$ cat config.mk
export PLATFORM = asap7
export DESIGN_NAME = pipe_ctrl_unit
export DESIGN_NICKNAME = d
export VERILOG_FILES = /design/src/rtl/riscv_ctrl_pkg.sv /design/src/rtl/pipe_ctrl_unit_decode.sv /design/src/rtl/pipe_ctrl_unit.sv
export SDC_FILE = /design/constraint.sdc
export NUM_CORES = 1
export LEC_CHECK = 0
export BUFFER_PORTS_ARGS = -buffer_cell BUFx2_ASAP7_75t_R
export CAP_MARGIN = 20
export CELL_PAD_IN_SITES_DETAIL_PLACEMENT = 1
export CELL_PAD_IN_SITES_GLOBAL_PLACEMENT = 1
export CORE_MARGIN = 0.75
export CORE_UTILIZATION = 38
export CORNER = TC
export CTS_CLUSTER_DIAMETER = 30
export CTS_CLUSTER_SIZE = 30
export DETAILED_ROUTE_END_ITERATION = 10
export PLACE_DENSITY = 0.79
export SETUP_SLACK_MARGIN = 30.0
export SYNTH_ARGS = -nofsm -noshare
export SYNTH_HDL_FRONTEND = slang
export SYNTH_SLANG_ARGS = --single-unit
$ cat constraint.sdc
# times in ps, capacitances in fF
create_clock -name clk -period 250 [get_ports clk]
set_input_delay 25 -clock clk [delete_from_list [all_inputs] [get_ports clk]]
set_output_delay 25 -clock clk [all_outputs]
set_load 0.5 [all_outputs]
$ cat src/rtl/riscv_ctrl_pkg.sv
// Shared definitions for the RV32I pipeline control path.
// Contents: opcode / funct3 constants, ALU operation codes, write-back and
// forwarding select encodings, the decoded control bundle (ctrl_t) with the
// slimmer bundles carried into MEM and WB, and a source-match helper used by
// the hazard logic.
package riscv_ctrl_pkg;

    localparam int REG_AW_P = 5;
    localparam int ALU_CW_P = 4;

    localparam logic [6:0] OP_R      = 7'b0110011;
    localparam logic [6:0] OP_IMM    = 7'b0010011;
    localparam logic [6:0] OP_LOAD   = 7'b0000011;
    localparam logic [6:0] OP_STORE  = 7'b0100011;
    localparam logic [6:0] OP_BRANCH = 7'b1100011;
    localparam logic [6:0] OP_JAL    = 7'b1101111;
    localparam logic [6:0] OP_JALR   = 7'b1100111;
    localparam logic [6:0] OP_LUI    = 7'b0110111;
    localparam logic [6:0] OP_AUIPC  = 7'b0010111;

    localparam logic [2:0] F3_ADD = 3'b000;
    localparam logic [2:0] F3_SR  = 3'b101;

    localparam logic [ALU_CW_P-1:0] ALU_ADD = 4'b0000;
    localparam logic [ALU_CW_P-1:0] ALU_SUB = 4'b1000;

    typedef enum logic [1:0] {
        WB_IMM = 2'b00,
        WB_ALU = 2'b01,
        WB_MEM = 2'b10,
        WB_PC4 = 2'b11
    } wb_sel_e;

    typedef enum logic [1:0] {
        FWD_RF  = 2'b00,
        FWD_WB  = 2'b01,
        FWD_MEM = 2'b10
    } fwd_e;

    // Full bundle as produced in ID and held in ID/EX. All-zero is a bubble.
    typedef struct packed {
        logic                alu_src_b;
        logic                alu_a_pc;
        logic [ALU_CW_P-1:0] alu_ctrl;
        logic                branch;
        logic                jal;
        logic                jalr;
        logic                mem_read;
        logic                mem_write;
        wb_sel_e             wb_sel;
        logic                rd_wen;
        logic [REG_AW_P-1:0] rd;
        logic [REG_AW_P-1:0] rs1;
        logic [REG_AW_P-1:0] rs2;
        logic                use_rs1;
        logic                use_rs2;
    } ctrl_t;

    // Only the fields still needed downstream travel into MEM and WB.
    typedef struct packed {
        logic                mem_read;
        logic                mem_write;
        wb_sel_e             wb_sel;
        logic                rd_wen;
        logic [REG_AW_P-1:0] rd;
    } mem_t;

    typedef struct packed {
        wb_sel_e             wb_sel;
        logic                rd_wen;
        logic [REG_AW_P-1:0] rd;
    } wb_t;

    // True when a stage that writes rd feeds a source register the ID
    // instruction actually reads. rd_wen is already clear for rd=x0.
    function automatic logic src_hit(ctrl_t id, logic wen, logic [REG_AW_P-1:0] rd);
        return wen && ((id.use_rs1 && (id.rs1 == rd)) || (id.use_rs2 && (id.rs2 == rd)));
    endfunction

endpackage

$ cat src/rtl/pipe_ctrl_unit_decode.sv
// ctrl_decode: combinational RV32I main decoder.
// Ports:
//   instr   in  32  instruction word in ID
//   ctrl    out     decoded control bundle (all zero for an unknown opcode)
//   illegal out 1   opcode not recognised
module ctrl_decode
    import riscv_ctrl_pkg::*;
(
    input  logic [31:0] instr,
    output ctrl_t       ctrl,
    output logic        illegal
);

    logic [6:0] opcode;
    logic [2:0] funct3;
    logic       f7b5;
    logic       unused_bits;

    assign opcode = instr[6:0];
    assign funct3 = instr[14:12];
    assign f7b5   = instr[30];
    // Remaining funct7 bits do not affect control.
    assign unused_bits = ^{instr[31], instr[29:25]};

    always_comb begin
        ctrl    = '0;
        illegal = 1'b0;
        ctrl.rd  = instr[11:7];
        ctrl.rs1 = instr[19:15];
        ctrl.rs2 = instr[24:20];
        case (opcode)
            OP_R: begin
                ctrl.alu_src_b = 1'b1;
                ctrl.alu_ctrl  = {f7b5, funct3};
                ctrl.wb_sel    = WB_ALU;
                ctrl.rd_wen    = 1'b1;
                ctrl.use_rs1   = 1'b1;
                ctrl.use_rs2   = 1'b1;
            end
            OP_IMM: begin
                // funct7[5] only distinguishes SRAI from SRLI; elsewhere it is immediate.
                ctrl.alu_ctrl = {(funct3 == F3_SR) ? f7b5 : 1'b0, funct3};
                ctrl.wb_sel   = WB_ALU;
                ctrl.rd_wen   = 1'b1;
                ctrl.use_rs1  = 1'b1;
            end
            OP_LOAD: begin
                ctrl.alu_ctrl = ALU_ADD;
                ctrl.mem_read = 1'b1;
                ctrl.wb_sel   = WB_MEM;
                ctrl.rd_wen   = 1'b1;
                ctrl.use_rs1  = 1'b1;
            end
            OP_STORE: begin
                ctrl.alu_ctrl  = ALU_ADD;
                ctrl.mem_write = 1'b1;
                ctrl.use_rs1   = 1'b1;
                ctrl.use_rs2   = 1'b1;
            end
            OP_BRANCH: begin
                ctrl.alu_src_b = 1'b1;
                ctrl.alu_ctrl  = ALU_SUB;
                ctrl.branch    = 1'b1;
                ctrl.use_rs1   = 1'b1;
                ctrl.use_rs2   = 1'b1;
            end
            OP_JAL: begin
                ctrl.jal      = 1'b1;
                ctrl.alu_a_pc = 1'b1;
                ctrl.wb_sel   = WB_PC4;
                ctrl.rd_wen   = 1'b1;
            end
            OP_JALR: begin
                ctrl.jalr     = 1'b1;
                ctrl.alu_ctrl = ALU_ADD;
                ctrl.wb_sel   = WB_PC4;
                ctrl.rd_wen   = 1'b1;
                ctrl.use_rs1  = 1'b1;
            end
            OP_LUI: begin
                ctrl.wb_sel = WB_IMM;
                ctrl.rd_wen = 1'b1;
            end
            OP_AUIPC: begin
                ctrl.alu_a_pc = 1'b1;
                ctrl.alu_ctrl = ALU_ADD;
                ctrl.wb_sel   = WB_ALU;
                ctrl.rd_wen   = 1'b1;
            end
            default: begin
                ctrl    = '0;
                illegal = 1'b1;
            end
        endcase
        // x0 is hard-wired; never write it and never let it raise a hazard.
        if (ctrl.rd == '0) begin
            ctrl.rd_wen = 1'b0;
        end
    end

endmodule

$ cat src/rtl/pipe_ctrl_unit.sv
// pipe_ctrl_unit: control path of the 5-stage RV32I core.
// Decodes the ID instruction, carries the control bundle through ID/EX,
// EX/MEM and MEM/WB, and generates forwarding selects, load-use / RAW stalls
// and branch/jump flushes.
// Ports:
//   clk, rst                 clock, synchronous active-high reset
//   instr_ID, instr_valid_ID instruction in ID and its valid flag
//   br_taken_EX              branch in EX resolved taken
//   stall_IF, flush_IF       hold / invalidate PC and IF/ID
//   illegal_ID               unknown opcode in ID (combinational)
//   *_EX                     control for the EX instruction (+ fwd selects)
//   mem_read_MEM, mem_write_MEM  data-memory strobes
//   wb_sel_WB, rd_wen_WB, rd_WB  register-file write-back control
//
// Handshake: instr_valid_ID acts as "valid" for the IF/ID slot and !stall_IF as
// "ready"; the ID instruction is consumed on a rising edge only when
// instr_valid_ID=1 and stall_IF=0, otherwise the fetch side must hold it.
// A flush consumes nothing: the ID slot is discarded.
module pipe_ctrl_unit
    import riscv_ctrl_pkg::*;
#(
    parameter int MEM_LAT = 1,
    parameter int FWD_EN  = 1,
    parameter int REG_AW  = 5,
    parameter int ALU_CW  = 4
) (
    input  logic              clk,
    input  logic              rst,
    input  logic [31:0]       instr_ID,
    input  logic              instr_valid_ID,
    input  logic              br_taken_EX,
    output logic              stall_IF,
    output logic              flush_IF,
    output logic              illegal_ID,
    output logic              alu_src_b_EX,
    output logic              alu_a_pc_EX,
    output logic [ALU_CW-1:0] alu_ctrl_EX,
    output logic              branch_EX,
    output logic              jal_EX,
    output logic              jalr_EX,
    output logic [1:0]        fwd_a_EX,
    output logic [1:0]        fwd_b_EX,
    output logic              mem_read_MEM,
    output logic              mem_write_MEM,
    output logic [1:0]        wb_sel_WB,
    output logic              rd_wen_WB,
    output logic [REG_AW-1:0] rd_WB
);

    ctrl_t      dec_c;
    ctrl_t      id_c;
    ctrl_t      ex_q;
    mem_t       mem_q;
    wb_t        wb_q;
    logic       dec_illegal;
    logic       flush;
    logic       load_use;
    logic       raw_stall;
    logic       stall;
    logic [1:0] stall_cnt;

    ctrl_decode u_decode (
        .instr   (instr_ID),
        .ctrl    (dec_c),
        .illegal (dec_illegal)
    );

    // An empty slot or an illegal opcode enters the pipe as a bubble.
    assign id_c       = (instr_valid_ID && !dec_illegal) ? dec_c : '0;
    assign illegal_ID = instr_valid_ID && dec_illegal;

    assign flush = br_taken_EX || ex_q.jal || ex_q.jalr;

    always_comb begin
        load_use  = 1'b0;
        raw_stall = 1'b0;
        if (FWD_EN != 0) begin
            load_use = ex_q.mem_read && src_hit(id_c, ex_q.rd_wen, ex_q.rd);
        end else begin
            raw_stall = src_hit(id_c, ex_q.rd_wen, ex_q.rd)
                     || src_hit(id_c, mem_q.rd_wen, mem_q.rd)
                     || src_hit(id_c, wb_q.rd_wen, wb_q.rd);
        end
        // A redirect discards the ID instruction anyway, so it overrides any stall.
        stall = !flush && (load_use || raw_stall || (stall_cnt != 2'd0));
    end

    always_ff @(posedge clk) begin
        if (rst) begin
            ex_q      <= '0;
            mem_q     <= '0;
            wb_q      <= '0;
            stall_cnt <= 2'd0;
        end else begin
            ex_q  <= (flush || stall) ? '0 : id_c;
            mem_q <= '{mem_read: ex_q.mem_read, mem_write: ex_q.mem_write,
                       wb_sel: ex_q.wb_sel, rd_wen: ex_q.rd_wen, rd: ex_q.rd};
            wb_q  <= '{wb_sel: mem_q.wb_sel, rd_wen: mem_q.rd_wen, rd: mem_q.rd};
            // First load-use bubble comes from the hazard itself; the counter
            // supplies the remaining MEM_LAT-1 while the load moves into MEM.
            if (flush) begin
                stall_cnt <= 2'd0;
            end else if (stall_cnt != 2'd0) begin
                stall_cnt <= stall_cnt - 2'd1;
            end else if (load_use) begin
                stall_cnt <= 2'(MEM_LAT - 1);
            end
        end
    end

    // MEM beats WB (younger result); a load in MEM has no data yet to forward.
    always_comb begin
        fwd_a_EX = FWD_RF;
        fwd_b_EX = FWD_RF;
        if (FWD_EN != 0) begin
            if (ex_q.use_rs1) begin
                if (mem_q.rd_wen && !mem_q.mem_read && (mem_q.rd == ex_q.rs1)) begin
                    fwd_a_EX = FWD_MEM;
                end else if (wb_q.rd_wen && (wb_q.rd == ex_q.rs1)) begin
                    fwd_a_EX = FWD_WB;
                end
            end
            if (ex_q.use_rs2) begin
                if (mem_q.rd_wen && !mem_q.mem_read && (mem_q.rd == ex_q.rs2)) begin
                    fwd_b_EX = FWD_MEM;
                end else if (wb_q.rd_wen && (wb_q.rd == ex_q.rs2)) begin
                    fwd_b_EX = FWD_WB;
                end
            end
        end
    end

    assign stall_IF      = stall;
    assign flush_IF      = flush;
    assign alu_src_b_EX  = ex_q.alu_src_b;
    assign alu_a_pc_EX   = ex_q.alu_a_pc;
    assign alu_ctrl_EX   = ex_q.alu_ctrl;
    assign branch_EX     = ex_q.branch;
    assign jal_EX        = ex_q.jal;
    assign jalr_EX       = ex_q.jalr;
    assign mem_read_MEM  = mem_q.mem_read;
    assign mem_write_MEM = mem_q.mem_write;
    assign wb_sel_WB     = wb_q.wb_sel;
    assign rd_wen_WB     = wb_q.rd_wen;
    assign rd_WB         = wb_q.rd;

endmodule

==> results.md, run 1 <==
- Final WL: 680 um
- Run status: finished with violations
- DP HPWL: 484 um
- Pwr Density: 8830 mW/mm^2
- I/O Pins: 62
- Mapped Cells: 217
- Num CTS Buffers: 5
- Pwr Total: 407 uW
- RSZ-0062 raised after global routing: true
- Worst Skew: 6.41 ps
- Final worst setup slack: -84.8 ps
- Starting Density: 38.9%
- CTS sink cnt: 51
- Highest achievable clock rate: 2990 MHz
- Ratio of cells with drive above 1 in the final layout: 62.6%
- Die W: 10.6 um
- CP Max Fanout: 2
- Die area: 112 um^2
- Crit. Startpoint: mem_q[0]
- Launching point of the worst reg2reg path: ex_q[15]
- Largest net degree at the start of global routing: 21
- Failing checks: negative setup slack
- Commonest non-fill, non-tap cell in the layout: BUFx2
- Tmin final: 335 ps
- Slew Limit Fails: 0
- Vias per cell: 5.42
- Fin cells: 419
- Wire length on M2: 236 um
- Combinational share of power: 11.4%
- Later-pin clock latency in the skew report: 59 ps
- Placed insts: 359
- DR vias: 2270
- Global-route wire length before repair: 1.07 mm
- GRT overflow: 0
- Total GRT Usage: 7.58%
- Sequential-to-total area share from yosys stat: 47.3%
- FF+latch count, synth: 51
- Routability cong.: 0.490
- Seq pwr share: 58.9%
- Worst Setup End Kind: output port
- Final ANT Viol Nets: 0
- Nets@finish: 388
- M4 WL post-DR: 48 um
- Seq. cell area: 14.9 um^2
- R2R setup slack: -42 ps
- I/O Buffers: 55
- Period utilization: 134%
- 1st-iter DRT viols: 30
- Switching Share: 24.4%
- Final Hold Fails: 0
- Hold_sp: instr_ID[6]
- Most frequent cells in the layout: 93 x BUFx2, 51 x DFFHQNx1, 41 x BUFx3, 29 x INVx1, 23 x NOR2x1
- Hold Path Sink: ex_q[20]
- Slew HR: 74.1%
- Multi-input logic area: 16.0 um^2
- Syn_nets: 253
- Die H: 10.6 um
- Top_reg_cell synth: DFFHQNx1
- Antenna Cells: 0
- DRT Pass-1 Iters: 2
- Hold path depth: 4
- H-tree depth: 2
- Maximum buffer depth of the clock tree: 2
- Tightest Pin Transition: 83.0 ps
- Reg clk slew, reported paths: 49 ps
- Post-synth cell types: 28
- Leakage Power: 49.8 nW
- Worst Hold Class: input port to flop
- Synth Area per Inst: 0.145 um^2
- FILL cells: 570
- R2R Path End: ex_q[1]
- WP data required: 225 ps
- Critical path startpoint category: flop
- Setup CP Type: flop to output port
- FP Rows: 33
- Vias in the first global route: 2394
- Final setup viols: 36
- Int Pwr: 308 uW
- Placeable Area: 80.8 um^2
- M3 wire length: 376 um
- Post-synth ARST share: 0%
- CTS Root Cell: BUFx2
- Synthesis-to-finish area growth: 46.6%
- Clk pwr share: 29.7%
- Max Cap Viol: 0
- CP arrival: 310 ps
- WL/cell: 1.62 um
- Cells on worst reg2reg path: 7
- Switch Pwr: 99.2 uW
- Worst vdd ir: 2520 uV
- Synth Warn #: 1
- Worst hold margin: 5.64 ps
- TritonCTS clock tree: done
- Drc violations: 0
- Post-Syn Area: 31.5 um^2
- Fin Setup TNS: -1279 ps
## logic make-up after synthesis
kind of cell / count (synthesis) / share of synthesized area (%)
xor+xnor: 29 / 14.8
simple gates: 84 / 26.2
buf+inv: 39 / 6.67
flops: 51 / 47.3
compound gates: 14 / 5.05
## layer usage
metal / vias to the layer above / global-route usage [%] / share of wire, %
M1: 967 / - / -
M2: 1178 / 13.8 / 35
M3: 101 / 18.0 / 55
M4: 24 / 2.72 / 7.1
M5: 0 / 1.85 / 2.8
M6: 0 / 0 / 0
M7: - / 0 / 0
## state kept, by name (all words and copies together) (netlist names), 2 cells and up
name and count:
ex_q 22, wb_sel_WB 2, alu_ctrl_EX 4, stall_cnt 2, rd_WB 5, mem_q 8
## through the flow
stage	util, %	setup slack, ps	instance area (um^2)
finish	57.1	-84.8	46.1
CTS	55.6	-85.1	45.0
floorplan	-	-16.7	31.5
detailed placement	48.7	-27.9	39.3
global placement	48.7	-24.5	39.3
global route	57.1	-95.1	46.1
## repair_timing
action                     4_1_cts  5_1_grt
setup buffers                    6        5
gates cloned                     2        0
setup endpoints to repair       37       37
resized for setup               34        6
hold buffers                    37        2
pin swaps                       19       17
hold endpoints to repair        19        2
## synthesized netlist by cell type (all sizes together) (2+ instances only)
| cell type | number | share of area [%] |
|---|---|---|
| AND2 | 22 | 6.3 |
| AND3 | 10 | 3.1 |
| AND4 | 5 | 1.6 |
| AND5 | 8 | 3.5 |
| BUF | 10 | 2.6 |
| DFFHQN | 51 | 47 |
| INV | 29 | 4.0 |
| NAND2 | 2 | 0.56 |
| NOR2 | 25 | 7.1 |
| OA21 | 5 | 1.6 |
| OA211 | 6 | 2.2 |
| OR2 | 2 | 0.56 |
| OR4 | 7 | 2.3 |
| XNOR2 | 9 | 4.6 |
| XOR2 | 20 | 10 |
## how the worst max path moves through the flow
stage | depth (start not counted) | slack (ps) | end
2_1_floorplan | 7 | -17 | ex_q[17]
3_3_place_gp | 7 | -25 | ex_q[1]
3_5_place_dp | 8 | -28 | ex_q[8]
4_1_cts | 6 | -85 | fwd_a_EX[0]
5_1_grt | 6 | -95 | fwd_a_EX[0]
6_report | 6 | -85 | fwd_a_EX[0]
## area by class of cell
type                            instances  area share (%)
Clock buffer                            6            1.23
Clock inverter                          2           0.379
Inverter                               29            2.75
Multi-Input combinational cell        127            34.7
Sequential cell                        51            32.2
Tap cell                               66            4.17
Timing Repair Buffer                  138            24.5
## power groups by stage
stage	Sequential, mW	Clock, mW	Combinational (mW)
after detailed placement	0.251	0	0.0330
after global placement	0.251	0	0.0326
after floorplan	0.251	0	0.0143
after global routing	0.240	0.129	0.0485
after CTS	0.240	0.121	0.0447
final	0.240	0.121	0.0463
## critical path, stage by stage (launching register included)
cell and delay (ps):
DFFHQNx1 65, XOR2x2 31, OR4x1 37, OR4x1 42, AND5x1 23, OA211x2 34
BUFx3 18
Note: power is estimated with default switching activity, not from simulation.
==> inputs of run 2 (changes only) <==
--- a/config.mk
+++ b/config.mk
@@ -9,7 +9,6 @@
 export CAP_MARGIN = 20
 export CELL_PAD_IN_SITES_DETAIL_PLACEMENT = 1
 export CELL_PAD_IN_SITES_GLOBAL_PLACEMENT = 1
-export CORE_MARGIN = 0.75
 export CORE_UTILIZATION = 38
 export CORNER = TC
 export CTS_CLUSTER_DIAMETER = 30
==> results.md, run 2 (synthesis results as in run 1) <==
- Run status: finished with violations
- Failing checks: negative setup slack
- Final core occ: 56.5%
- CP Max Fanout: 2
- Maximum buffer depth of the clock tree: 2
- Placeable Area: 80.8 um^2
- Critical path cell sequence: XOR2x2, OR4x1, OR4x1, AND5x1, OA211x2, BUFx3
- Die W: 11.1 um
- Ratio of cells with drive above 1 in the final layout: 61.4%
- Top Layer Used: M5
- Drc violations: 0
- Die area: 123 um^2
- Final setup viols: 36
- CP delay by family, top: simple AND/OR/NAND/NOR gates
- WP data required: 225 ps
- Die H: 11.1 um
- TritonCTS clock tree: done
- FILL cells: 595
- Later-pin clock latency in the skew report: 57 ps
- H-tree depth: 2
- Num CTS Buffers: 5
- Slowest stage cell, crit path: DFFHQNx1
- Largest net degree at the start of global routing: 21
- RSZ-0062 raised after global routing: true
- Worst Hold Class: input port to flop
- DR vias: 2312
- Setup CP Type: flop to output port
- Pwr Total: 439 uW
- Period utilization: 134%
- M4 WL post-DR: 47 um
- M3 wire length: 389 um
- Tmin final: 335 ps
- CP arrival: 310 ps
- Most frequent cells in the layout: 87 x BUFx2, 51 x DFFHQNx1, 46 x BUFx3, 29 x INVx1, 24 x NOR2x1
- Worst Skew: 6.50 ps
- Final worst setup slack: -84.5 ps
- Max Cap Viol: 0
- Critical path startpoint category: flop
- CTS Root Cell: BUFx2
- Reg clk slew, reported paths: 45 ps
- Commonest non-fill, non-tap cell in the layout: BUFx2
- Worst Setup End Kind: output port
- Total GRT Usage: 7.21%
- Starting Density: 38.9%
- Setup slack at placement: -31.5 ps
- Vias per cell: 5.60
- DRT Pass-1 Iters: 2
- Max FFs per register: 22
- Worst Path Buf+Inv: 1
- Critical path's largest stage delay: 64 ps
- WL/cell: 1.69 um
- FP Rows: 33
- Antenna Cells: 0
- Routability cong.: 0.519
- Pwr Density: 9620 mW/mm^2
- Largest Register: ex_q
- Tightest Pin Transition: 81.3 ps
- GRT overflow: 0
- Final Hold Fails: 0
- CP most frequent cell: OR4x1
- Leakage Power: 49.3 nW
- Synthesis-to-finish area growth: 45.1%
- Slew HR: 74.6%
- Nets@finish: 382
- Wire length on M2: 241 um
- Final ANT Viol Nets: 0
- DP HPWL: 503 um
- Slew Limit Fails: 0
- CTS sink cnt: 51
- Final WL: 700 um
- Worst vdd ir: 2990 uV
- Worst hold margin: 2.58 ps
- I/O Buffers: 55
- 1st-iter DRT viols: 26
- I/O Pins: 62
- Global-route wire length before repair: 1.13 mm
- Vias in the first global route: 2466
- Highest achievable clock rate: 2990 MHz
## run 2: changes by cell type in the layout (fill, tap and decap cells not counted), sizes merged
| cell | delta |
|---|---|
| BUF | -4 |
| INV | -2 |
## run 2: stage by stage
step	setup TNS, ps	area, um^2	instances
floorplan	-179	31.5	217
finish	-1184	45.7	413
detailed placement	-562	39.5	361
global route	-1440	45.7	413
CTS	-1085	45.2	408
global placement	-491	39.5	361
## run 2: final cells by class
class                           instances  area [um^2]  share of cell area (%)
Multi-Input combinational cell        127         15.9                    34.7
Sequential cell                        51         14.9                    32.6
Timing Repair Buffer                  132         10.7                    23.3
Tap cell                               66         1.92                    4.21
Inverter                               29         1.27                    2.78
Clock buffer                            8         1.08                    2.36
## run 2: repair_timing
action / in CTS / in global routing
endpoints found under the setup margin: 37 / 37
hold buffers: 30 / 2
setup buffers: 6 / 3
hold endpoints to repair: 19 / 2
gates resized for setup: 36 / 1
gates cloned: 3 / 0
pin swaps: 16 / 9
## run 2: routing by layer
metal	global-route usage, %	up-vias
M1	-	955
M2	12.9	1230
M3	17.3	100
M4	2.46	27
M5	1.84	0
M6	0	0
M7	0	-
## run 2: where the power goes
part,switching (mW),internal [mW],leakage [nW]
combinational,0.0193,0.0254,36.7
clock,0.0740,0.0806,1.43
sequential,0.000371,0.240,11.1
total,0.0936,0.346,49.3
## run 2: worst paths after layout
check / startpoint / end / slack (ps) / cells past startpoint
setup / recovery: mem_q[0] / fwd_a_EX[0] / -85 / 6
hold reg to reg: ex_q[18] / mem_q[6] / 46 / 1
setup reg to reg: ex_q[13] / ex_q[17] / -41 / 7
hold / removal: instr_ID[17] / ex_q[9] / 3 / 3
## run 2: worst register-to-register path, stage delays in order, from the launching register on
cell	delay [ps]
DFFHQNx1	71
XOR2x2	39
AND5x1	42
OA211x2	30
NOR2x1	12
OA21x2	37
BUFx6f	26
OA211x2	37
==> inputs of run 3 (changes only) <==
--- a/config.mk
+++ b/config.mk
@@ -5,10 +5,12 @@
 export SDC_FILE = /design/constraint.sdc
 export NUM_CORES = 1
 export LEC_CHECK = 0
+export ABC_CLOCK_PERIOD_IN_PS = 250
 export BUFFER_PORTS_ARGS = -buffer_cell BUFx2_ASAP7_75t_R
 export CAP_MARGIN = 20
 export CELL_PAD_IN_SITES_DETAIL_PLACEMENT = 1
 export CELL_PAD_IN_SITES_GLOBAL_PLACEMENT = 1
+export CORE_ASPECT_RATIO = 0.7
 export CORE_UTILIZATION = 38
 export CORNER = TC
 export CTS_CLUSTER_DIAMETER = 30
@@ -16,6 +18,7 @@
 export DETAILED_ROUTE_END_ITERATION = 10
 export PLACE_DENSITY = 0.79
 export SETUP_SLACK_MARGIN = 30.0
+export SKIP_CTS_REPAIR_TIMING = 1
 export SYNTH_ARGS = -nofsm -noshare
 export SYNTH_HDL_FRONTEND = slang
 export SYNTH_SLANG_ARGS = --single-unit
==> results.md, run 3 (synthesis results as in run 1) <==
- Final WL: 634 um
- M3 wire length: 281 um
- Final Hold Fails: 0
- Global-route wire length before repair: 923 um
- Final core occ: 56.3%
- Worst Setup End Kind: output port
- CTS sink cnt: 51
- M4 WL post-DR: 54 um
- 1st-iter DRT viols: 18
- Leakage Power: 48.1 nW
- Worst hold margin: 1.22 ps
- Drc violations: 0
- Setup slack at placement: -28.6 ps
- Commonest non-fill, non-tap cell in the layout: BUFx2
- I/O Buffers: 55
- DP HPWL: 494 um
- CP arrival: 314 ps
- Cells on worst reg2reg path: 8
- Dpl cell area: 39.5 um^2
- Largest Register: ex_q
- WP data required: 225 ps
- DRT Pass-1 Iters: 2
- Placed insts: 352
- Critical path's largest stage delay: 66 ps
- Tightest Pin Transition: 78.0 ps
- RSZ-0062 raised after global routing: true
- Critical path startpoint category: flop
- Failing checks: negative setup slack
- CP most frequent cell: BUFx3
- Critical path cell sequence: XOR2x2, AND5x1, OA211x2, NOR2x1, BUFx3, AND3x1, NOR3x1, BUFx3
- Slew HR: 75.6%
- Final worst setup slack: -89.1 ps
- Reg clk slew, reported paths: 28 ps
- Die area: 124 um^2
- Highest achievable clock rate: 2950 MHz
- Launching point of the worst reg2reg path: ex_q[15]
- DR vias: 2129
- Total GRT Usage: 5.88%
- Worst Path Buf+Inv: 2
- Starting Density: 40.0%
- Later-pin clock latency in the skew report: 58 ps
- Worst vdd ir: 2830 uV
- Ratio of cells with drive above 1 in the final layout: 60.5%
- Hold_sp: instr_ID[10]
- CP delay by family, top: simple AND/OR/NAND/NOR gates
- Wire length on M2: 277 um
- Final setup viols: 36
- Fin cells: 391
- FP Rows: 27
- Run status: finished with violations
- Hold path depth: 3
- Final ANT Viol Nets: 0
- Largest net degree at the start of global routing: 21
- Die W: 12.9 um
- Nets@finish: 372
- Num CTS Buffers: 5
- R2R Path End: ex_q[6]
- Synthesis-to-finish area growth: 40.8%
- Hold Path Sink: ex_q[15]
- H-tree depth: 2
- CP Max Fanout: 3
- Worst Skew: 3.69 ps
- Design area: 44.3 um^2
- Max Cap Viol: 0
- Pwr Density: 9750 mW/mm^2
- Routability cong.: 0.555
- Worst Hold Class: input port to flop
- WL/cell: 1.62 um
- Top Layer Used: M5
- Die H: 9.61 um
- Vias per cell: 5.45
- I/O Pins: 62
- Placeable Area: 78.7 um^2
- Vias in the first global route: 2040
- Antenna Cells: 0
- Slew Limit Fails: 0
- R2R setup slack: -41 ps
- Max FFs per register: 22
- Period utilization: 136%
- GRT overflow: 0
- Maximum buffer depth of the clock tree: 2
- Setup CP Type: flop to output port
- CTS Root Cell: BUFx4
- Slowest stage cell, crit path: DFFHQNx1
- TritonCTS clock tree: done
- Pwr Total: 432 uW
- Fin Setup TNS: -1268 ps
- Most frequent cells in the layout: 70 x BUFx2, 51 x DFFHQNx1, 46 x BUFx3, 29 x INVx1, 24 x NOR2x1
- Tmin final: 339 ps
run 3: cell count changes in the layout (fill, tap and decap cells not counted), moves of 2 or more:
cell    before  now
BUFx4        0    5
AND2x2       1    6
AND3x4       2    0
AND2x4      21   16
BUFx2       87   70
AND3x2       4    6
run 3: worst max-delay path by stage:
stage	from	to	slack, ps	cells past startpoint
3_3_place_gp	ex_q[15]	ex_q[1]	-27	7
2_1_floorplan	ex_q[13]	ex_q[17]	-17	7
6_report	ex_q[15]	stall_IF	-89	8
5_1_grt	ex_q[15]	stall_IF	-101	8
4_1_cts	ex_q[15]	stall_IF	-90	8
3_5_place_dp	ex_q[15]	ex_q[1]	-29	7
run 3: worst min-delay path: cells and delay by family:
family | cells | cell delay (ps)
buffers and inverters | 2 | 33
AND/OR/NAND/NOR | 1 | 18
run 3: layout make-up:
cell class | instances | area, um^2
clock buffers | 7 | 0.919
clock inverters | 1 | 0.117
fillers | 541 | 34.4
inverters | 29 | 1.27
multi-input cells | 127 | 15.5
flip-flops and latches | 51 | 14.9
well taps | 54 | 1.57
repair buffers | 122 | 10.0
run 3: report_power, final:
part           leakage (nW)  internal, mW  total, mW  switching (mW)
Clock                  1.36        0.0728      0.151          0.0781
Combinational          35.5        0.0232     0.0403          0.0171
Sequential             11.1         0.240      0.241        0.000401
Total                  48.1         0.336      0.432          0.0957
run 3: layer usage:
metal  track usage (%)  vias up
M1                   -      935
M2                13.6     1080
M3                10.4       92
M4                3.14       22
M5                1.64        0
M6                   0        0
M7                   0        -
